This design was run with a modified .lib file in place of the original IHP SG13G2 PDK's. Gate delays, capacitances and power were changed (see the excerpt below), so these are not the results of the original IHP SG13G2. The PDK's .lef, .gds and wire RC files are unchanged.

`config.mk`:
```
export PLATFORM = ihp-sg13g2
export DESIGN_NAME = v_hier_drv
export DESIGN_NICKNAME = d
export VERILOG_FILES = /design/src/rtl/v_hier_pkg.sv /design/src/rtl/v_hier_chk.sv /design/src/rtl/v_hier_drv.sv
export SDC_FILE = /design/constraint.sdc
export NUM_CORES = 1
export LEC_CHECK = 0
export BUFFER_PORTS_ARGS = -buffer_cell sg13g2_buf_2
export CAP_MARGIN = 20
export CELL_PAD_IN_SITES_DETAIL_PLACEMENT = 0
export CELL_PAD_IN_SITES_GLOBAL_PLACEMENT = 2
export CORE_MARGIN = 20
export CORE_UTILIZATION = 39
export CTS_CLUSTER_SIZE = 7
export DETAILED_ROUTE_END_ITERATION = 10
export LIB_FILES = /design/modified/sg13g2_stdcell_typ_1p20V_25C.lib
export PLACE_DENSITY = 0.88
export SLEW_MARGIN = 20
export SYNTH_ARGS = -nofsm -noshare
export SYNTH_HDL_FRONTEND = slang
export SYNTH_SLANG_ARGS = --single-unit
```
`constraint.sdc`:
```
create_clock -name clk -period 1.6 [get_ports clk]
set_clock_uncertainty 0.1 [all_clocks]
set_input_delay 0.08 -clock clk [delete_from_list [all_inputs] [get_ports clk]]
set_output_delay 0.08 -clock clk [all_outputs]
set_load 0.05 [all_outputs]
```
`src/rtl/v_hier_pkg.sv`:
```
// Shared types and constants for the hierarchy vector driver.
// Vector width, state encoding and expected-response mapping.
package v_hier_pkg;

  localparam int VEC_W = 4;
  localparam logic [VEC_W-1:0] EXP_MASK = 4'hF;

  typedef enum logic [2:0] {
    ST_IDLE,
    ST_DRIVE,
    ST_WAIT,
    ST_CHECK,
    ST_DONE
  } state_e;

  function automatic logic [VEC_W-1:0] exp_rsp(
    input logic [VEC_W-1:0] v
  );
    return v ^ EXP_MASK;
  endfunction

endpackage

```
`src/rtl/v_hier_chk.sv`:
```
// Compare-and-count: registers the response, counts mismatches
// and timeouts with saturation, keeps a sticky timeout flag.
module v_hier_chk
  import v_hier_pkg::*;
(
  input  logic             clk,
  input  logic             rst,
  input  logic             clr_i,
  input  logic             cap_i,
  input  logic             to_i,
  input  logic             chk_i,
  input  logic [VEC_W-1:0] rsp_i,
  input  logic [VEC_W-1:0] exp_i,
  output logic [7:0]       err_cnt_o,
  output logic             timeout_o
);

  logic [VEC_W-1:0] rsp_q;
  logic             hit_q;
  logic [7:0]       err_q, err_d;
  logic             to_q;
  logic             inc;

  // One increment per vector: either its timeout or its mismatch.
  always_comb begin
    inc   = to_i | (chk_i & hit_q & (rsp_q != exp_i));
    err_d = err_q;
    if (inc && (err_q != 8'hFF)) begin
      err_d = err_q + 8'd1;
    end
  end

  // Response capture, counters and sticky timeout.
  always_ff @(posedge clk) begin
    if (rst) begin
      rsp_q <= '0;
      hit_q <= 1'b0;
      err_q <= '0;
      to_q  <= 1'b0;
    end else if (clr_i) begin
      hit_q <= 1'b0;
      err_q <= '0;
      to_q  <= 1'b0;
    end else begin
      if (cap_i) begin
        rsp_q <= rsp_i;
        hit_q <= 1'b1;
      end
      if (to_i) begin
        hit_q <= 1'b0;
      end
      err_q <= err_d;
      to_q  <= to_q | to_i;
    end
  end

  assign err_cnt_o = err_q;
  assign timeout_o = to_q;

endmodule

```
`src/rtl/v_hier_drv.sv`:
```
// Initiator-side vector driver: issues request vectors,
// waits for responses and hands them to the checker.
module v_hier_drv
  import v_hier_pkg::*;
#(
  parameter int NUM_VEC = 16,
  parameter int TIMEOUT = 8
) (
  input  logic             clk,
  input  logic             rst,
  input  logic             start,
  input  logic [VEC_W-1:0] seed,
  output logic [VEC_W-1:0] avec,
  output logic             avec_vld,
  input  logic [VEC_W-1:0] qvec,
  input  logic             qvec_vld,
  output logic             busy,
  output logic             done,
  output logic [7:0]       err_cnt,
  output logic             timeout
);

  localparam logic [7:0] TO_L = 8'(TIMEOUT);
  localparam logic [8:0] NV_L = 9'(NUM_VEC);

  state_e           state_q, state_d;
  logic [VEC_W-1:0] vec_q, vec_d;
  logic [VEC_W-1:0] avec_q, avec_d;
  logic [8:0]       idx_q, idx_d;
  logic [7:0]       wcnt_q, wcnt_d;
  logic             clr, cap, to_ev, chk;

  // Next-state and control strobes for the run sequencer.
  always_comb begin
    state_d = state_q;
    vec_d   = vec_q;
    avec_d  = avec_q;
    idx_d   = idx_q;
    wcnt_d  = wcnt_q;
    clr     = 1'b0;
    cap     = 1'b0;
    to_ev   = 1'b0;
    chk     = 1'b0;
    unique case (state_q)
      ST_IDLE: begin
        if (start) begin
          vec_d   = seed;
          idx_d   = '0;
          clr     = 1'b1;
          state_d = ST_DRIVE;
        end
      end
      ST_DRIVE: begin
        avec_d  = vec_q;
        wcnt_d  = '0;
        state_d = ST_WAIT;
      end
      ST_WAIT: begin
        if (qvec_vld) begin
          cap     = 1'b1;
          state_d = ST_CHECK;
        end else begin
          wcnt_d = wcnt_q + 8'd1;
          if (wcnt_d == TO_L) begin
            to_ev   = 1'b1;
            state_d = ST_CHECK;
          end
        end
      end
      ST_CHECK: begin
        chk   = 1'b1;
        vec_d = vec_q + 4'd1;
        idx_d = idx_q + 9'd1;
        if (idx_d == NV_L) begin
          state_d = ST_DONE;
        end else begin
          state_d = ST_DRIVE;
        end
      end
      ST_DONE: begin
        state_d = ST_IDLE;
      end
      default: begin
        state_d = ST_IDLE;
      end
    endcase
  end

  // Sequencer state, vector, index and wait counters.
  always_ff @(posedge clk) begin
    if (rst) begin
      state_q <= ST_IDLE;
      vec_q   <= '0;
      avec_q  <= '0;
      idx_q   <= '0;
      wcnt_q  <= '0;
    end else begin
      state_q <= state_d;
      vec_q   <= vec_d;
      avec_q  <= avec_d;
      idx_q   <= idx_d;
      wcnt_q  <= wcnt_d;
    end
  end

  assign avec_vld = (state_q == ST_DRIVE);
  assign avec     = avec_vld ? vec_q : avec_q;
  assign busy     = (state_q != ST_IDLE);
  assign done     = (state_q == ST_DONE);

  v_hier_chk u_chk (
    .clk       (clk),
    .rst       (rst),
    .clr_i     (clr),
    .cap_i     (cap),
    .to_i      (to_ev),
    .chk_i     (chk),
    .rsp_i     (qvec),
    .exp_i     (exp_rsp(vec_q)),
    .err_cnt_o (err_cnt),
    .timeout_o (timeout)
  );

endmodule

```
`ihp-sg13g2_excerpts/config.mk`:
```
# Some lines of ihp-sg13g2/config.mk
# A value set with ?= is a default, which the design's own settings replace.
export DONT_USE_CELLS += \
sg13g2_lgcp_1 \
sg13g2_sighold \
sg13g2_slgcp_1 \
sg13g2_dfrbp_2
export IO_PLACER_V ?= Metal2
export IO_PLACER_H ?= Metal3
export MIN_ROUTING_LAYER    ?= Metal2
export MAX_ROUTING_LAYER    ?= Metal5
```
`ihp-sg13g2_excerpts/tech.lef`:
```
# Some lines of ihp-sg13g2/lef/sg13g2_tech.lef
LAYER Metal1
  TYPE ROUTING ;
  DIRECTION HORIZONTAL ;
  PITCH 0.42 ;
  WIDTH 0.16 ;
END Metal1
LAYER Metal2
  TYPE ROUTING ;
  DIRECTION VERTICAL ;
  PITCH 0.48 ;
  WIDTH 0.20 ;
END Metal2
LAYER Metal3
  TYPE ROUTING ;
  DIRECTION HORIZONTAL ;
  PITCH 0.42 ;
  WIDTH 0.20 ;
END Metal3
LAYER Metal4
  TYPE ROUTING ;
  DIRECTION VERTICAL ;
  PITCH 0.48 ;
  WIDTH 0.20 ;
END Metal4
LAYER Metal5
  TYPE ROUTING ;
  DIRECTION HORIZONTAL ;
  PITCH 0.42 ;
  WIDTH 0.20 ;
END Metal5
# Some lines of ihp-sg13g2/lef/sg13g2_stdcell.lef
SITE CoreSite
  CLASS CORE ;
  SIZE 0.48 BY 3.78 ;
END CoreSite
```
`ihp-sg13g2_excerpts/setRC.tcl`:
```
# Some lines of ihp-sg13g2/setRC.tcl
# kohm/um and pF/um, for estimates until the routed wires are extracted.
set_layer_rc -layer Metal2 -resistance 2.53519E-03 -capacitance 1.69121E-04
set_layer_rc -layer Metal3 -resistance 1.54329E-03 -capacitance 1.82832E-04
set_layer_rc -layer Metal4 -resistance 6.31424E-04 -capacitance 1.66454E-04
set_layer_rc -layer Metal5 -resistance 6.84051E-04 -capacitance 8.57431E-05
set_wire_rc -signal -resistance 2.07259E-03 -capacitance 1.73072E-04
set_wire_rc -clock -resistance 2.48603E-03 -capacitance 1.44812E-04
```
`ihp-sg13g2_excerpts/modified/cells.lib`:
```
/* modified .lib: these are not the original PDK's values */
/* An excerpt, not the whole library; the values are the modified ones that the flow read. It holds,
   for a selection of cell families, the type with the most total area after synthesis of the first
   run. Some cells of the worst setup path after synthesis of the first run are included. Some of
   that path's arcs have their delay table, with only the index points near the path's slews and
   loads. Where several tables fit an arc's edges, the slowest sets its delay; tables that set no
   delay on this path are left out. The other tables are samples, cut to their first index points.
   Other cells, attributes and tables are omitted. */
/* /design/modified/sg13g2_stdcell_typ_1p20V_25C.lib (modified) */
library (sg13g2_stdcell_typ_1p20V_25C) {
  delay_model : table_lookup;
  capacitive_load_unit (1,pf);
  leakage_power_unit : "1pW";
  time_unit : "1ns";
  voltage_unit : "1V";
  nom_voltage : 1.2;
  power_lut_template (POWER_7x7ds1) {
    variable_1 : input_transition_time;
    variable_2 : total_output_net_capacitance;
  }
  lu_table_template (TIMING_DELAY_7x7ds1) {
    variable_1 : input_net_transition;
    variable_2 : total_output_net_capacitance;
  }
  power_lut_template (passive_POWER_7x1ds1) {
    variable_1 : input_transition_time;
  }
  cell (sg13g2_a21oi_1) {
    area : 9.072;
    cell_leakage_power : 70.9757;
    pin (Y) {
      direction : "output";
      function : "!((A1*A2)+B1)";
      timing () {
        related_pin : "A1";
        timing_sense : negative_unate;
        timing_type : combinational;
        cell_rise (TIMING_DELAY_7x7ds1) {
          index_1 ("0.0186, 0.0966");
          index_2 ("0.001, 0.0234, 0.039");
          values ( \
            "0.0609833, 0.232314, 0.349357", \
            "0.0944421, 0.274511, 0.392105" \
          );
        }
      }
      internal_power () {
        related_pin : "B1";
        rise_power (POWER_7x7ds1) {
          index_1 ("0.0186, 0.0966, 0.174");
          index_2 ("0.001, 0.0234");
          values ( \
            "0.00240321, 0.0028827", \
            "0.00233951, 0.00261601", \
            "0.00250454, 0.00253398" \
          );
        }
      }
    }
    pin (A1) {
      direction : "input";
      capacitance : 0.00283308;
    }
    pin (A2) {
      direction : "input";
      capacitance : 0.00286652;
    }
    pin (B1) {
      direction : "input";
      capacitance : 0.00270559;
    }
  }
  cell (sg13g2_and2_1) {
    area : 9.072;
    cell_leakage_power : 82.566;
    pin (X) {
      direction : "output";
      function : "(A*B)";
      timing () {
        related_pin : "A";
        timing_sense : positive_unate;
        timing_type : combinational;
        cell_rise (TIMING_DELAY_7x7ds1) {
          index_1 ("0.0186, 0.0966");
          index_2 ("0.001, 0.0234, 0.039");
          values ( \
            "0.0643086, 0.13103, 0.173421", \
            "0.0955326, 0.163198, 0.205516" \
          );
        }
      }
    }
    pin (A) {
      direction : "input";
      capacitance : 0.00236458;
    }
    pin (B) {
      direction : "input";
      capacitance : 0.00235859;
    }
  }
  cell (sg13g2_buf_1) {
    area : 7.2576;
    cell_leakage_power : 130.174;
    pin (X) {
      direction : "output";
      function : "A";
    }
    pin (A) {
      direction : "input";
      capacitance : 0.00199178;
    }
  }
  cell (sg13g2_buf_8) {
    area : 23.5872;
    pin (X) {
      direction : "output";
      function : "A";
      timing () {
        related_pin : "A";
        timing_sense : positive_unate;
        timing_type : combinational;
        cell_rise (TIMING_DELAY_7x7ds1) {
          index_1 ("0.0186, 0.0966, 0.174");
          index_2 ("0.001, 0.1872, 0.312");
          values ( \
            "0.045255, 0.104256, 0.139788", \
            "0.0758796, 0.135833, 0.171245", \
            "0.0958036, 0.157347, 0.192683" \
          );
        }
      }
    }
    pin (A) {
      direction : "input";
      capacitance : 0.00753789;
    }
  }
  cell (sg13g2_dfrbpq_1) {
    area : 48.9888;
    cell_leakage_power : 607.514;
    pin (Q) {
      direction : "output";
      function : "IQ";
      timing () {
        related_pin : "CLK";
        timing_sense : non_unate;
        timing_type : rising_edge;
        cell_rise (TIMING_DELAY_7x7ds1) {
          index_1 ("0.0186, 0.0966");
          index_2 ("0.001, 0.0234, 0.039");
          values ( \
            "0.206332, 0.292454, 0.349631", \
            "0.255926, 0.342807, 0.400137" \
          );
        }
      }
    }
    pin (CLK) {
      direction : "input";
      capacitance : 0.00185569;
      internal_power () {
        rise_power (passive_POWER_7x1ds1) {
          index_1 ("0.0186, 0.0966");
          values ( \
            "0.0165702, 0.0159907" \
          );
        }
      }
    }
    pin (D) {
      direction : "input";
      capacitance : 0.000951145;
    }
    pin (RESET_B) {
      direction : "input";
      capacitance : 0.00340806;
    }
    ff (IQ,IQN) {
      clear : "RESET_B'";
      clocked_on : "CLK";
      next_state : "D";
    }
  }
  cell (sg13g2_inv_1) {
    area : 5.4432;
    cell_leakage_power : 44.1022;
    pin (Y) {
      direction : "output";
      function : "!(A)";
      timing () {
        related_pin : "A";
        timing_sense : negative_unate;
        timing_type : combinational;
        cell_rise (TIMING_DELAY_7x7ds1) {
          index_1 ("0.0186, 0.0966");
          index_2 ("0.001, 0.0234");
          values ( \
            "0.0166574, 0.0687665", \
            "0.0322651, 0.103177" \
          );
        }
      }
    }
    pin (A) {
      direction : "input";
      capacitance : 0.00220794;
    }
  }
  cell (sg13g2_mux2_1) {
    area : 18.144;
    cell_leakage_power : 219.242;
    pin (X) {
      direction : "output";
      function : "(!S*A0)+(S*A1)";
      timing () {
        related_pin : "S";
        timing_sense : positive_unate;
        timing_type : combinational;
        when : "(!A0 * A1)";
        cell_rise (TIMING_DELAY_7x7ds1) {
          index_1 ("0.3294, 0.6408");
          index_2 ("0.039, 0.0648");
          values ( \
            "0.251179, 0.31381", \
            "0.298431, 0.361189" \
          );
        }
      }
    }
    pin (A0) {
      direction : "input";
      capacitance : 0.00211322;
    }
    pin (A1) {
      direction : "input";
      capacitance : 0.0021923;
    }
    pin (S) {
      direction : "input";
      capacitance : 0.00383824;
    }
  }
  cell (sg13g2_nand3b_1) {
    area : 12.7008;
    cell_leakage_power : 80.7144;
    pin (Y) {
      direction : "output";
      function : "!(!A_N*B*C)";
      timing () {
        related_pin : "A_N";
        timing_sense : positive_unate;
        timing_type : combinational;
        cell_rise (TIMING_DELAY_7x7ds1) {
          index_1 ("0.0186, 0.0966");
          index_2 ("0.001, 0.0234, 0.039");
          values ( \
            "0.0565551, 0.123085, 0.167717", \
            "0.0909974, 0.158179, 0.202962" \
          );
        }
      }
    }
    pin (A_N) {
      direction : "input";
      capacitance : 0.00188918;
    }
    pin (B) {
      direction : "input";
      capacitance : 0.00252713;
    }
    pin (C) {
      direction : "input";
      capacitance : 0.00254136;
    }
  }
  cell (sg13g2_nor2_1) {
    area : 7.2576;
    cell_leakage_power : 60.5342;
    pin (Y) {
      direction : "output";
      function : "!(A+B)";
    }
    pin (A) {
      direction : "input";
      capacitance : 0.00258458;
    }
    pin (B) {
      direction : "input";
      capacitance : 0.0024812;
    }
  }
  cell (sg13g2_nor2b_1) {
    area : 9.072;
    pin (Y) {
      direction : "output";
      function : "!(A+!B_N)";
      timing () {
        related_pin : "B_N";
        timing_sense : positive_unate;
        timing_type : combinational;
        cell_rise (TIMING_DELAY_7x7ds1) {
          index_1 ("0.174, 0.3294, 0.6408");
          index_2 ("0.001, 0.0234");
          values ( \
            "0.158736, 0.323408", \
            "0.197075, 0.362741", \
            "0.249597, 0.419164" \
          );
        }
      }
    }
    pin (A) {
      direction : "input";
      capacitance : 0.00248496;
    }
    pin (B_N) {
      direction : "input";
      capacitance : 0.00192604;
    }
  }
  cell (sg13g2_nor2b_2) {
    area : 12.7008;
    pin (Y) {
      direction : "output";
      function : "!(A+!B_N)";
      timing () {
        related_pin : "B_N";
        timing_sense : positive_unate;
        timing_type : combinational;
        cell_rise (TIMING_DELAY_7x7ds1) {
          index_1 ("0.0186, 0.0966");
          index_2 ("0.001, 0.0468, 0.078");
          values ( \
            "0.0981966, 0.267478, 0.379725", \
            "0.14573, 0.315159, 0.427763" \
          );
        }
      }
    }
    pin (A) {
      direction : "input";
      capacitance : 0.0048209;
    }
    pin (B_N) {
      direction : "input";
      capacitance : 0.0022784;
    }
  }
  cell (sg13g2_o21ai_1) {
    area : 9.072;
    cell_leakage_power : 153.234;
    pin (Y) {
      direction : "output";
      function : "!((A1+A2)*B1)";
      timing () {
        related_pin : "A1";
        timing_sense : negative_unate;
        timing_type : combinational;
        cell_rise (TIMING_DELAY_7x7ds1) {
          index_1 ("0.0186, 0.0966");
          index_2 ("0.001, 0.0234");
          values ( \
            "0.0815466, 0.272825", \
            "0.116325, 0.312359" \
          );
        }
      }
      internal_power () {
        related_pin : "B1";
        rise_power (POWER_7x7ds1) {
          index_1 ("0.0186, 0.0966, 0.174");
          index_2 ("0.001, 0.0234, 0.039");
          values ( \
            "0.00158805, 0.00206962, 0.00206247", \
            "0.00144423, 0.0018483, 0.00188484", \
            "0.00158327, 0.00171265, 0.00184052" \
          );
        }
      }
    }
    pin (A1) {
      direction : "input";
      capacitance : 0.00259609;
    }
    pin (A2) {
      direction : "input";
      capacitance : 0.00257226;
    }
    pin (B1) {
      direction : "input";
      capacitance : 0.00247142;
    }
  }
  cell (sg13g2_or3_1) {
    area : 12.7008;
    cell_leakage_power : 113.388;
    pin (X) {
      direction : "output";
      function : "(A+B+C)";
      timing () {
        related_pin : "A";
        timing_sense : positive_unate;
        timing_type : combinational;
        cell_rise (TIMING_DELAY_7x7ds1) {
          index_1 ("0.0186, 0.0966");
          index_2 ("0.001, 0.0234, 0.039");
          values ( \
            "0.0497084, 0.101792, 0.135448", \
            "0.0811903, 0.133577, 0.167203" \
          );
        }
      }
    }
    pin (A) {
      direction : "input";
      capacitance : 0.00179002;
    }
    pin (B) {
      direction : "input";
      capacitance : 0.00174406;
    }
    pin (C) {
      direction : "input";
      capacitance : 0.00165813;
    }
  }
  cell (sg13g2_tiehi) {
    area : 7.2576;
    cell_leakage_power : 42.9689;
    pin (L_HI) {
      direction : "output";
      function : "1";
    }
  }
  cell (sg13g2_xor2_1) {
    area : 14.5152;
    cell_leakage_power : 221.78;
    pin (X) {
      direction : "output";
      function : "(A^B)";
      timing () {
        related_pin : "A";
        timing_sense : non_unate;
        timing_type : combinational;
        cell_rise (TIMING_DELAY_7x7ds1) {
          index_1 ("0.0186, 0.0966, 0.174");
          index_2 ("0.001, 0.0234");
          values ( \
            "0.0687097, 0.22308", \
            "0.102187, 0.261807", \
            "0.122674, 0.294407" \
          );
        }
      }
    }
    pin (A) {
      direction : "input";
      capacitance : 0.00419405;
    }
    pin (B) {
      direction : "input";
      capacitance : 0.003749;
    }
  }
}
```
The following results are with the modified .lib, not the original.
# ---- Yosys cells after proc, flatten, opt, wreduce, memory -nomap -nowiden
# Cells that the tools add are included.
dict set report totals {
  reg_bits 42
  inputBits 12
  out_inout_bits 16
  elab_cells 61
}
dict set report classes {
  n_addsub 4
  n_eq_ne 11
  n_mux 20
  bitwise 6
  n_reduce_logical 11
}
# cell n
set op_table {}
lappend op_table {{$pmux 9 s2} 1}
lappend op_table {{$add 8x1->8 const B} 2}
lappend op_table {{$pmux 8 s2} 1}
lappend op_table {{$mux 3} 4}
lappend op_table {{$pmux 3 s4} 1}
lappend op_table {{$add 9x1->9 const B} 1}
lappend op_table {{$eq 9x5->1 const B} 1}
lappend op_table {{$mux 9} 1}
lappend op_table {{$eq 8x4->1 const B} 1}
lappend op_table {{$mux 1} 8}
lappend op_table {{$mux 4} 2}
lappend op_table {{$mux 8} 1}
lappend op_table {{$ne 8x8->1 const B} 1}
lappend op_table {{$pmux 4 s2} 1}
lappend op_table {{$reduce_and 2->1} 4}
lappend op_table {{$eq 3x2->1 const B} 2}
lappend op_table {{$add 4x1->4 const B} 1}
lappend op_table {{$ne 2x2->1 const B} 2}
lappend op_table {{$ne 4x4->1} 1}
lappend op_table {{$not 4->4} 1}
lappend op_table {{$reduce_bool 2->1} 2}
lappend op_table {{$eq 3x1->1 const B} 1}
lappend op_table {{$eq 3x3->1 const B} 1}
lappend op_table {{$logic_not 3->1} 1}
lappend op_table {{8 further kinds} 10}

# ---- Longest topological paths before layout
# Gate-level depths: netlist of the first run.
dict set report logic_depth {
  depth_word 7
  depth_mapped 8
}

# ---- Hierarchy
# From an unflattened synthesis of the first run, not the netlist that was laid out.
dict set report hier_totals {
  cells_unflattened 265
  hier_area_um2 4307.2
}
# mod instances cells_per_inst area_each_um2 seq_area_each_um2
set by_module_without_submodules {}
lappend by_module_without_submodules {v_hier_drv 1 184 2939.1 1371.7}
lappend by_module_without_submodules {v_hier_chk 1 81 1368.0 685.8}

# ---- Worst setup path after synthesis of the first run
# No wires, ideal clock.
dict set report synth_timing {
  path_kind {reg2reg}
  start {reg state_q[0]}
  end {reg avec_q[0]}
  arrival_ps 1236
  required_ps 1336
  setup_slack_ps 100
  path_stages_with_launch 6
  synth_period_minus_slack_ps 1500
  path_cell_list {dfrbpq_1 -> buf_8 -> nor2b_2 -> nor2b_2 -> mux2_1 -> nor2b_1}
}
dict set report synth_between {
  elab_chain_len 2
}
# item line_no
set synth_lines {}
lappend synth_lines {{from (decl)} v_hier_drv.sv:26} ;# state_e state_q, state_d;
lappend synth_lines {{from (signal assigned)} v_hier_drv.sv:98} ;# state_q <= state_d;
lappend synth_lines {{$eq 3x1->1} --}
lappend synth_lines {{net avec_vld} v_hier_drv.sv:14} ;# output logic avec_vld,
lappend synth_lines {{$mux 4} --}
lappend synth_lines {{net avec[0]} v_hier_drv.sv:13} ;# output logic [VEC_W-1:0] avec,
lappend synth_lines {{to (signal assigned)} v_hier_drv.sv:100} ;# avec_q <= avec_d;
lappend synth_lines {{to (decl)} v_hier_drv.sv:28} ;# logic [VEC_W-1:0] avec_q, avec_d;
# The timed path passes the listed nets, and every way through them passes these cells.
# A chain may end at the register's enable or synchronous reset.

# ---- Worst setup path after layout of the first run
dict set report layout_timing {
  start {reg vec_q[1]}
  end {reg u_chk.err_q[4] (netlist: u_chk.err_cnt_o[4])}
}
dict set report layout_between {
  elab_chain_len 5
}
# item line_no
set layout_lines {}
lappend layout_lines {{from (decl)} v_hier_drv.sv:27} ;# logic [VEC_W-1:0] vec_q, vec_d;
lappend layout_lines {{from (signal assigned)} v_hier_drv.sv:99} ;# vec_q <= vec_d;
lappend layout_lines {{$not 4->4 (no line)} --}
lappend layout_lines {{$ne 4x4->1} v_hier_chk.sv:26} ;# inc = to_i | (chk_i & hit_q & (rsp_q != exp_i));
lappend layout_lines {{$and 1x1->1} v_hier_chk.sv:26}
lappend layout_lines {{$or 1x1->1} v_hier_chk.sv:26}
lappend layout_lines {{$logic_and 1x1->1} v_hier_chk.sv:28} ;# if (inc && (err_q != 8'hFF)) begin
lappend layout_lines {{to (signal assigned)} v_hier_chk.sv:52} ;# err_q <= err_d;
lappend layout_lines {{to (decl)} v_hier_chk.sv:20} ;# logic [7:0] err_q, err_d;
# No other way between the ends.

# ---- Cells and area after synthesis of the first run, for the excerpt's cell types
# cell n area_um2
set synth_cell_usage {}
lappend synth_cell_usage {dfrbpq_1 42 2057.5}
lappend synth_cell_usage {a21oi_1 29 263.1}
lappend synth_cell_usage {o21ai_1 23 208.7}
lappend synth_cell_usage {mux2_1 11 199.6}
lappend synth_cell_usage {nor2_1 21 152.4}
lappend synth_cell_usage {nand3b_1 10 127.0}
lappend synth_cell_usage {nor2b_1 11 99.8}
lappend synth_cell_usage {or3_1 7 88.9}
lappend synth_cell_usage {and2_1 9 81.6}
lappend synth_cell_usage {xor2_1 5 72.6}
lappend synth_cell_usage {inv_1 12 65.3}
lappend synth_cell_usage {buf_1 7 50.8}
lappend synth_cell_usage {nor2b_2 2 25.4}
lappend synth_cell_usage {buf_8 1 23.6}
lappend synth_cell_usage {tiehi 1 7.3}
lappend synth_cell_usage {{types not in the excerpt (20)} 60 669.4}
lappend synth_cell_usage {total 251 4192.9}

# ---- Worst setup path after synthesis of the first run, arc by arc
# No wires, ideal clock.
dict set report synth_launch {
  path_kind {reg2reg}
  launch_clock_arrival_ns 0.0000
}
# cell pins edge_in_out in_slew_ns output_load_pF cell_delay_ns out_arrival_ns
set synth_arcs {}
lappend synth_arcs {dfrbpq_1 CLK->Q rise->rise 0.0000 0.0077 0.2201 0.2201}
lappend synth_arcs {buf_8 A->X rise->rise 0.0564 0.0308 0.0696 0.2897}
lappend synth_arcs {nor2b_2 B_N->Y rise->rise 0.0246 0.0077 0.1267 0.4164}
lappend synth_arcs {nor2b_2 B_N->Y rise->rise 0.0647 0.0671 0.3689 0.7853}
lappend synth_arcs {mux2_1 S->X rise->rise 0.3609 0.0520 0.2874 1.0727}
lappend synth_arcs {nor2b_1 B_N->Y rise->rise 0.1927 0.0009 0.1629 1.2356}
dict set report synth_path_end {
  arrival_ns 1.2356
  required_ns 1.3357
  setup_slack_ns 0.1001
}

The following results are with the modified .lib, not the original.
==> flow_metrics.env, run 1 <==
export IMPL_final_max_slew_viol_count=0
export IMPL_power_density_nw_per_um2=623.8
export IMPL_setup_worst_path_class="reg2reg"
export IMPL_power_sequential_fraction_pct=72.6
export IMPL_summed_instance_area_of_the_synthesized_netlist_sq_um=4193
export IMPL_routed_wl_metal4_um=16
export IMPL_ant_nets=0
export IMPL_critPathSlowestCell="sg13g2_dfrbpq_1"
export IMPL_critical_path_peak_fanout=6
export IMPL_final_layout_size_suffix_gt1_share_pct=12.90
export IMPL_die_area_sq_um=20650
export IMPL_wl_metal2_um=3944
export IMPL_numClockSinks=42
export IMPL_tritoncts_clock_tree="done"
export IMPL_grt_usage_pct=4.919
export IMPL_first_pass_grt_wire_length_um=11170
export IMPL_worst_ep_required_time_ns=1.49
export IMPL_post_synth_most_frequent_cells="sg13g2_dfrbpq_1 (42), sg13g2_a21oi_1 (29), sg13g2_o21ai_1 (23), sg13g2_nor2_1 (21), sg13g2_inv_1 (12)"
export IMPL_synth_area_leader_cell="sg13g2_dfrbpq_1"
export IMPL_number_of_drc_violations_after_detailed_routing_iteration_0=65
export IMPL_cpPeakStageDelay_ns=0.31
export IMPL_outcome="finished clean"
export IMPL_first_global_vias=1895
export IMPL_die_w_um=143.7
export IMPL_power_leakage_nw=263.9
export IMPL_clock_power_share_pct=16.9
export IMPL_power_switching_share_pct=13.03
export IMPL_rsz0062_at_grt="false"
export IMPL_critical_path_start="vec_q[1]"
export IMPL_postLayoutCoreUtil_pct=48.77
export IMPL_synth_seq_cells=42
export IMPL_core_area_sq_um=10140
export IMPL_detail_route_wirelength_um=7068
export IMPL_initial_utilization_pct=41.34
export IMPL_worst_r2r_startpoint="vec_q[1]"
export IMPL_nets=349
export IMPL_insertion_delay_ns=0.17
export IMPL_synthCells=251
export IMPL_io_pin_count=28
export IMPL_yosysWarnings=1
export IMPL_worstPathArrival_ns=1.35
export IMPL_avgSynthCellArea_sq_um=16.71
export IMPL_report_final_setup_viol=0
export IMPL_n_antenna_cell=0
export IMPL_via_density=5.472
export IMPL_worstSetupEndpointType="flip-flop"
export IMPL_wire_per_inst_um=20.73
export IMPL_post_cts_setup_buffers=0
export IMPL_synth_top_cells_by_area="sg13g2_dfrbpq_1 (49%), sg13g2_a21oi_1 (6.3%), sg13g2_o21ai_1 (5.0%), sg13g2_mux2_1 (4.8%), sg13g2_nor2_1 (3.6%)"
export IMPL_post_route_min_period_ns=1.461
export IMPL_internal_power_consumption_mw=2.683
export IMPL_maxClockFrequency_mhz=684.5
export IMPL_h_tree_depth=3
export IMPL_synth_top_area_share_pct=49.07
export IMPL_number_of_antenna_violations_at_the_first_check_in_global_routing=0
export IMPL_drv_fanout=0
export IMPL_route_vias_total=1866
export IMPL_worstMarginPinSlew_ns=0.2625
export IMPL_cts_inserted_buffers=9
export IMPL_gp_weighted_congestion=0.4942
export IMPL_peakVddDrop_uv=3128
export IMPL_root_buf_cell="sg13g2_buf_4"
export IMPL_maxcap_viol_count=0
export IMPL_critPathLaunchType="flip-flop"
export IMPL_die_h_um=143.7
export IMPL_critPathBufInv=1
export IMPL_pwr_share_comb_pct=10.5
export IMPL_worstHoldStart="seed[2]"
export IMPL_hp_class="in2reg"
export IMPL_hpwlAfterDp_um=5369
export IMPL_cts_root_to_sink_buffers=2
export IMPL_grt_max_degree=9
export IMPL_p_sw_mw=0.4021
export IMPL_remaining_design_rule_violation_count=0
export IMPL_finalSetupTns_ns=0
export IMPL_port_buffer_count=27
export IMPL_worst_setup_hold_path_clk_slew_ns=0.03
export IMPL_synthMostInstantiatedCell="sg13g2_dfrbpq_1"
export IMPL_route_metal3_wl_um=3108
export IMPL_cts_resized_gates=0
export IMPL_row_count=26
export IMPL_tap_cell_instance_count=0
export IMPL_synth_lib_cells_used_distinct=35
export IMPL_finalHoldViolCount=0
export IMPL_gr_total_overflow=0
export IMPL_postSynth_topFlopCell="sg13g2_dfrbpq_1"
export IMPL_path_cells="xor2_1, nand4_1, a22oi_1, buf_1, o21ai_1, a21oi_1"
export IMPL_timing_critical_path_max_delay_family="compound AO/OA/AOI/OAI gates"
export IMPL_slew_headroom_pct=89.53
export IMPL_num_fill_cells=626
export IMPL_drt_pass1_iterations=4
export IMPL_finalCritPeriodShare_pct=91.31
export IMPL_seq_area_frac_synth_pct=49.07
export IMPL_synthToLayoutAreaGrowth_pct=17.96
## worst reg2reg max path, stage delays in order (launching register included)
cell and delay, ns:
sg13g2_dfrbpq_1 0.31, sg13g2_xor2_1 0.16, sg13g2_nand4_1 0.16, sg13g2_a22oi_1 0.21, sg13g2_buf_1 0.13, sg13g2_o21ai_1 0.10
sg13g2_a21oi_1 0.11
## logic make-up after synthesis
kind of cell | share of synthesized area, %
buf+inv | 4.803
mux | 4.760
simple gates | 25.44
flops | 49.07
compound gates | 12.98
other cells | 0.1731
xor+xnor | 2.769
## per-layer routing
layer / part of all wire [%] / GRT usage (%) / vias up
Metal1: - / - / 1052
Metal2: 56 / 12.18 / 810
Metal3: 44 / 7.971 / 4
Metal4: 0.23 / 0 / 0
Metal5: 0 / 0 / -
## power by group through the flow
stage / combinational, mW / clock, mW / sequential, mW
floorplan: 0.256 / 0 / 2.25
global placement: 0.323 / 0 / 2.26
detailed placement: 0.320 / 0 / 2.26
CTS: 0.325 / 0.546 / 2.24
global route: 0.359 / 0.586 / 2.24
finish: 0.324 / 0.521 / 2.24
## state kept, by name, summed over array words and instances (netlist names)
| signal | count |
|---|---|
| idx_q | 9 |
| u_chk.err_cnt_o | 8 |
| vec_q | 4 |
| state_q | 3 |
| u_chk.hit_q | 1 |
| u_chk.rsp_q | 4 |
| wcnt_q | 8 |
| avec_q | 4 |
| u_chk.timeout_o | 1 |
## worst paths after layout
check,end,slack [ns],cells past startpoint
worst max-delay path,u_chk.err_cnt_o[4],0.14,6
worst min-delay path,vec_q[2],0.06,3
worst max register to register,u_chk.err_cnt_o[4],0.14,6
worst min register to register,u_chk.err_cnt_o[7],0.29,2
## layout make-up
| type | instances | area [sq um] | share of cell area [%] |
|---|---|---|---|
| clock buffer | 15 | 174.2 | 3.522 |
| multi-input combinational | 183 | 1927 | 38.96 |
| timing repair buffer | 47 | 417.3 | 8.437 |
| tie | 42 | 304.8 | 6.163 |
| sequential | 42 | 2058 | 41.60 |
| inverter | 12 | 65.32 | 1.321 |
## cells in the final DEF (no fill, tap or decap), drive strengths merged, types with 8 or more instances in the layout
master   n
nand3b  10
dfrbpq  42
nor3     8
nand2   10
o21ai   23
mux2    11
tiehi   42
and2     9
a21oi   29
buf     59
inv     12
nor2    21
nor2b   13
## metrics by stage
step	total power, mW	hold WS (ns)	instance area, sq um	setup slack, ns	cells
finish	3.085	0.06091	4946	0.1390	341
global route	3.185	0.05218	4946	0.01010	341
CTS	3.110	0.002692	4930	0.1242	340
detailed placement	2.580	0.1298	4723	0.1346	323
global placement	2.583	0.1316	4723	0.1654	323
floorplan	2.506	0.1100	4491	0.1001	292
## repair_timing
action / in CTS / in global routing
endpoints found under the hold margin: 2 / 1
setup endpoints to repair: 0 / 0
hold buffers: 2 / 1
(Power assumes the default switching activity.)
==> run 2, diff against run 1 <==
Settings changed: REMOVE_ABC_BUFFERS set to 1.
The following results are with the modified .lib, not the original.
==> run 2 against run 1 <==
Against the previous run:
- critical path depth is 1 higher
- combinational power rose by 3%
- sequential cell count unchanged
- global-route usage increased by 0.25 points
- clock power increased by 2%
- register-to-register slack better by 0.03 ns
- worst hold slack got worse by 0.00096 ns
- largest cell class unchanged
==> flow_metrics.env, run 2 (same netlist as run 1, synthesis figures left out) <==
export IMPL_outcome="finished clean"
export IMPL_cts_root_to_sink_buffers=2
export IMPL_nets=351
export IMPL_worstSetupEndpointType="flip-flop"
export IMPL_numClockSinks=42
export IMPL_core_area_sq_um=10140
export IMPL_first_pass_grt_wire_length_um=11600
export IMPL_maxClockFrequency_mhz=700.7
export IMPL_drv_fanout=0
export IMPL_finalHoldViolCount=0
export IMPL_grt_max_degree=9
export IMPL_wl_metal2_um=4038
export IMPL_detail_route_wirelength_um=7250
export IMPL_worstMarginPinSlew_ns=0.2272
export IMPL_root_buf_cell="sg13g2_buf_4"
export IMPL_worst_ep_required_time_ns=1.50
export IMPL_gr_total_overflow=0
export IMPL_number_of_antenna_violations_at_the_first_check_in_global_routing=0
export IMPL_power_density_nw_per_um2=625.0
export IMPL_tap_cell_instance_count=0
export IMPL_postLayoutCoreUtil_pct=48.91
export IMPL_cts_inserted_buffers=9
export IMPL_maxcap_viol_count=0
export IMPL_setup_worst_path_class="reg2reg"
export IMPL_die_h_um=143.7
export IMPL_initial_utilization_pct=41.34
export IMPL_cts_resized_gates=0
export IMPL_port_buffer_count=27
export IMPL_gp_weighted_congestion=0.4752
export IMPL_num_fill_cells=616
export IMPL_total_power_mw=3.101
export IMPL_drt_pass1_iterations=4
export IMPL_report_final_setup_viol=0
export IMPL_route_metal3_wl_um=3141
export IMPL_ant_nets=0
export IMPL_largest_register_ff_count=9
export IMPL_worst_setup_hold_path_clk_slew_ns=0.03
export IMPL_remaining_design_rule_violation_count=0
export IMPL_routed_wl_metal4_um=71
export IMPL_finalCritPeriodShare_pct=89.19
export IMPL_tritoncts_clock_tree="done"
export IMPL_slew_headroom_pct=90.94
export IMPL_largest_register="idx_q"
export IMPL_first_global_vias=1914
export IMPL_via_density=5.423
export IMPL_die_area_sq_um=20650
export IMPL_number_of_drc_violations_after_detailed_routing_iteration_0=94
export IMPL_worstHoldStart="qvec[3]"
export IMPL_rsz0062_at_grt="false"
export IMPL_route_vias_total=1860
export IMPL_hp_class="in2reg"
export IMPL_h_tree_depth=3
export IMPL_n_antenna_cell=0
export IMPL_peakVddDrop_uv=4915
export IMPL_placed_instances=324
export IMPL_power_leakage_nw=266.2
export IMPL_insertion_delay_ns=0.18
export IMPL_final_max_slew_viol_count=0
export IMPL_synthToLayoutAreaGrowth_pct=18.30
export IMPL_critPathLaunchType="flip-flop"
export IMPL_critical_path_start="vec_q[1]"
export IMPL_most_common_layout_cells="sg13g2_dfrbpq_1 (42), sg13g2_tiehi (42), sg13g2_a21oi_1 (29), sg13g2_buf_2 (28), sg13g2_buf_1 (24)"
export IMPL_wire_per_inst_um=21.14
export IMPL_hpwlAfterDp_um=5493
export IMPL_row_count=26
export IMPL_io_pin_count=28
export IMPL_worstPathArrival_ns=1.32
export IMPL_instances_no_fill=343
export IMPL_critical_path_peak_fanout=8
export IMPL_worst_r2r_startpoint="vec_q[1]"
export IMPL_post_route_min_period_ns=1.427
export IMPL_die_w_um=143.7
export IMPL_final_layout_size_suffix_gt1_share_pct=13.41
export IMPL_finalSetupTns_ns=0
export IMPL_grt_usage_pct=5.174
run 2: cell count changes in the layout (fill, tap and decap cells not counted), sizes merged:
cell	delta
dlygate4sd3	-1
buf	+3
run 2: what timing repair did:
item	4_1_cts	5_1_grt
setup buffers	0	2
hold buffers	2	0
endpoints found under the setup margin	0	4
hold endpoints to repair	2	0
run 2: layout make-up:
cell class	instances	area [sq um]	area share [%]
Tie cell	42	304.8	6.145
Inverter	12	65.32	1.317
Timing Repair Buffer	49	431.8	8.705
Multi-Input combinational cell	183	1927	38.84
Sequential cell	42	2058	41.48
Clock buffer	15	174.2	3.511
run 2: critical path, cell delays in order, from the launching register on:
cell             delay [ns]
sg13g2_dfrbpq_1        0.31
sg13g2_xor2_1          0.16
sg13g2_nand4_1         0.15
sg13g2_a22oi_1         0.12
sg13g2_buf_2           0.10
sg13g2_buf_1           0.11
sg13g2_o21ai_1         0.10
sg13g2_a21oi_1         0.09
run 2: power breakdown:
group	internal (mW)	total [mW]	switching, mW
clock network	0.318	0.531	0.213
logic	0.155	0.333	0.178
registers	2.21	2.24	0.0214
run 2: path summary, 6_finish.rpt:
kind                   endpoint  slack [ns]  cells after the start
min reg2reg  u_chk.err_cnt_o[7]        0.29                      2
max          u_chk.err_cnt_o[2]        0.17                      7
min              u_chk.rsp_q[3]        0.06                      3
max reg2reg  u_chk.err_cnt_o[2]        0.17                      7
run 2: stage by stage:
step	instance area (sq um)	hold slack, ns	setup slack [ns]
after global placement	4737	0.1751	0.1191
after CTS	4944	0.04058	0.04695
after floorplan	4355	0.04745	-0.08084
after detailed placement	4737	0.1827	0.07049
final	4961	0.05995	0.1729
after global routing	4961	0.04032	0.04142
run 2: per-layer routing:
metal	track usage [%]	share of wire [%]
Metal5	0	0
Metal3	8.251	43
Metal4	0	0.98
Metal2	12.98	56
==> run 3, diff against run 2 <==
Settings changed: CORE_MARGIN 20 to 18.
The following results are with the modified .lib, not the original.
==> run 3 against run 2 <==
Against the previous run:
- sequential power hardly changed
- worst setup slack got worse by 0.032 ns
- critical path type unchanged
- count of clock-buffer cells in the layout did not move
- first-iteration DRC count rose by 24%
- via count grew 1.9%
- wire length decreased by 2.7%
- critical path depth unchanged
- fmax decreased by 2.2%
- critical endpoint unchanged
- die area down 5.5%
- worst hold slack got worse by 0.040 ns
- sequential cell count is the same
- combinational power decreased by 2%
==> flow_metrics.env, run 3 (same netlist as run 1, synthesis figures left out) <==
export IMPL_cts_resized_gates=0
export IMPL_gr_total_overflow=0
export IMPL_number_of_antenna_violations_at_the_first_check_in_global_routing=0
export IMPL_p_sw_mw=0.4026
export IMPL_global_route_peak_usage_layer="Metal2"
export IMPL_critPathSlowestCell="sg13g2_dfrbpq_1"
export IMPL_route_vias_total=1895
export IMPL_first_pass_grt_wire_length_um=11460
export IMPL_maxcap_viol_count=0
export IMPL_grt_metal3_use_pct=7.954
export IMPL_wl_metal2_um=3934
export IMPL_report_final_setup_viol=0
export IMPL_rsz0062_at_grt="false"
export IMPL_pre_cts_ws_ns=0.06478
export IMPL_cpPeakStageDelay_ns=0.27
export IMPL_worstPathArrival_ns=1.34
export IMPL_routed_wl_metal4_um=89
export IMPL_global_route_usage_metal4_pct=0
export IMPL_hp_class="in2reg"
export IMPL_internal_power_consumption_mw=2.685
export IMPL_tap_cell_instance_count=0
export IMPL_most_common_layout_cells="sg13g2_dfrbpq_1 (42), sg13g2_tiehi (42), sg13g2_a21oi_1 (29), sg13g2_buf_2 (28), sg13g2_buf_1 (24)"
export IMPL_power_density_nw_per_um2=624.4
export IMPL_postLayoutCoreUtil_pct=46.94
export IMPL_slew_headroom_pct=90.31
export IMPL_nets=350
export IMPL_critPathBufInv=2
export IMPL_die_h_um=139.7
export IMPL_finalHoldViolCount=0
export IMPL_drv_fanout=0
export IMPL_worst_setup_hold_path_clk_slew_ns=0.03
export IMPL_die_area_sq_um=19510
export IMPL_detail_route_wirelength_um=7057
export IMPL_io_pin_count=28
export IMPL_num_fill_cells=671
export IMPL_route_metal3_wl_um=3033
export IMPL_final_cell_area_sq_um=4944
export IMPL_largest_register="idx_q"
export IMPL_port_buffer_count=27
export IMPL_post_route_min_period_ns=1.459
export IMPL_peakVddDrop_uv=4353
export IMPL_hpwlAfterDp_um=5300
export IMPL_critPathLaunchType="flip-flop"
export IMPL_core_area_sq_um=10530
export IMPL_final_max_slew_viol_count=0
export IMPL_row_count=27
export IMPL_postPlaceCellArea_sq_um=4723
export IMPL_drt_pass1_iterations=4
export IMPL_largest_register_ff_count=9
export IMPL_cts_inserted_buffers=9
export IMPL_n_antenna_cell=0
export IMPL_initial_utilization_pct=39.81
export IMPL_groute_layer_metal2_usage_pct=14.11
export IMPL_worstSetupEndpointType="flip-flop"
export IMPL_worst_ep_required_time_ns=1.48
export IMPL_grt_usage_pct=5.319
export IMPL_final_critical_path_setup_slack_ns=0.1407
export IMPL_gp_weighted_congestion=0.4591
export IMPL_cts_root_to_sink_buffers=2
export IMPL_timing_critical_path_max_delay_family="simple AND/OR/NAND/NOR gates"
export IMPL_ant_nets=0
export IMPL_power_switching_share_pct=13.04
export IMPL_maxClockFrequency_mhz=685.3
export IMPL_grt_max_degree=9
export IMPL_number_of_drc_violations_after_detailed_routing_iteration_0=117
export IMPL_tritoncts_clock_tree="done"
export IMPL_clock_power_share_pct=16.9
export IMPL_numClockSinks=42
export IMPL_worstMarginPinSlew_ns=0.2430
export IMPL_wire_per_inst_um=20.63
export IMPL_finalCritPeriodShare_pct=91.21
export IMPL_pwr_share_comb_pct=10.5
export IMPL_outcome="finished clean"
export IMPL_die_w_um=139.7
export IMPL_via_density=5.541
export IMPL_final_layout_size_suffix_gt1_share_pct=13.45
export IMPL_root_buf_cell="sg13g2_buf_4"
export IMPL_insertion_delay_ns=0.17
export IMPL_power_sequential_fraction_pct=72.6
export IMPL_path_cells="nand3_1, nor4_2, a22oi_1, buf_2, buf_1, or3_1, a21oi_1"
export IMPL_first_global_vias=1906
export IMPL_h_tree_depth=3
export IMPL_instances_no_fill=342
export IMPL_setup_worst_path_class="reg2reg"
export IMPL_critical_path_peak_fanout=8
export IMPL_power_leakage_nw=280.7
export IMPL_synthToLayoutAreaGrowth_pct=17.91
export IMPL_placed_instances=322
export IMPL_remaining_design_rule_violation_count=0
## run 3: power groups by stage
stage / clock network (mW) / registers [mW] / logic, mW
6_report: 0.521 / 2.24 / 0.325
5_1_grt: 0.588 / 2.24 / 0.362
4_1_cts: 0.550 / 2.24 / 0.328
3_5_place_dp: 0 / 2.26 / 0.325
3_3_place_gp: 0 / 2.26 / 0.324
2_1_floorplan: 0 / 2.26 / 0.212
## run 3: worst register-to-register path: stages, from the launching register on
cell and delay, ns:
sg13g2_dfrbpq_1 0.27, sg13g2_nand3_1 0.17, sg13g2_nor4_2 0.20, sg13g2_a22oi_1 0.13, sg13g2_buf_2 0.09, sg13g2_buf_1 0.09
sg13g2_or3_1 0.12, sg13g2_a21oi_1 0.10
## run 3: per-layer routing
metal   share of wire [%]  up-vias
Metal1                  -     1049
Metal5                  0        -
Metal4                1.3        0
Metal2                 56      822
Metal3                 43       24
## run 3: layout make-up
class	count	area, sq um	area share (%)
inverter	12	65.32	1.321
timing repair buffer	48	415.5	8.404
tie	42	304.8	6.165
multi-input combinational	183	1927	38.97
sequential	42	2058	41.61
clock buffer	15	174.2	3.523
## run 3: metrics by stage
stage / power (mW) / TNS (ns) / hold slack [ns]
floorplan: 2.472 / -0.4238 / 0.04745
global placement: 2.584 / 0 / 0.1690
detailed placement: 2.586 / 0 / 0.1777
CTS: 3.117 / 0 / 0.006797
global route: 3.193 / 0 / 0.01311
finish: 3.087 / 0 / 0.01972
## run 3: path summary, 6_finish.rpt
| check | start | to | slack [ns] | depth (start not counted) |
|---|---|---|---|---|
| worst max-delay path | wcnt_q[1] | u_chk.err_cnt_o[2] | 0.14 | 7 |
| worst min-delay path | seed[0] | vec_q[0] | 0.02 | 3 |
| worst max register to register | wcnt_q[1] | u_chk.err_cnt_o[2] | 0.14 | 7 |
| worst min register to register | u_chk.err_cnt_o[7] | u_chk.err_cnt_o[7] | 0.28 | 2 |
## run 3: what timing repair did
| action | in CTS | in global routing |
|---|---|---|
| endpoints found under the setup margin | 0 | 5 |
| setup buffers | 0 | 4 |
| endpoints found under the hold margin | 1 | 0 |
| hold buffers | 1 | 0 |
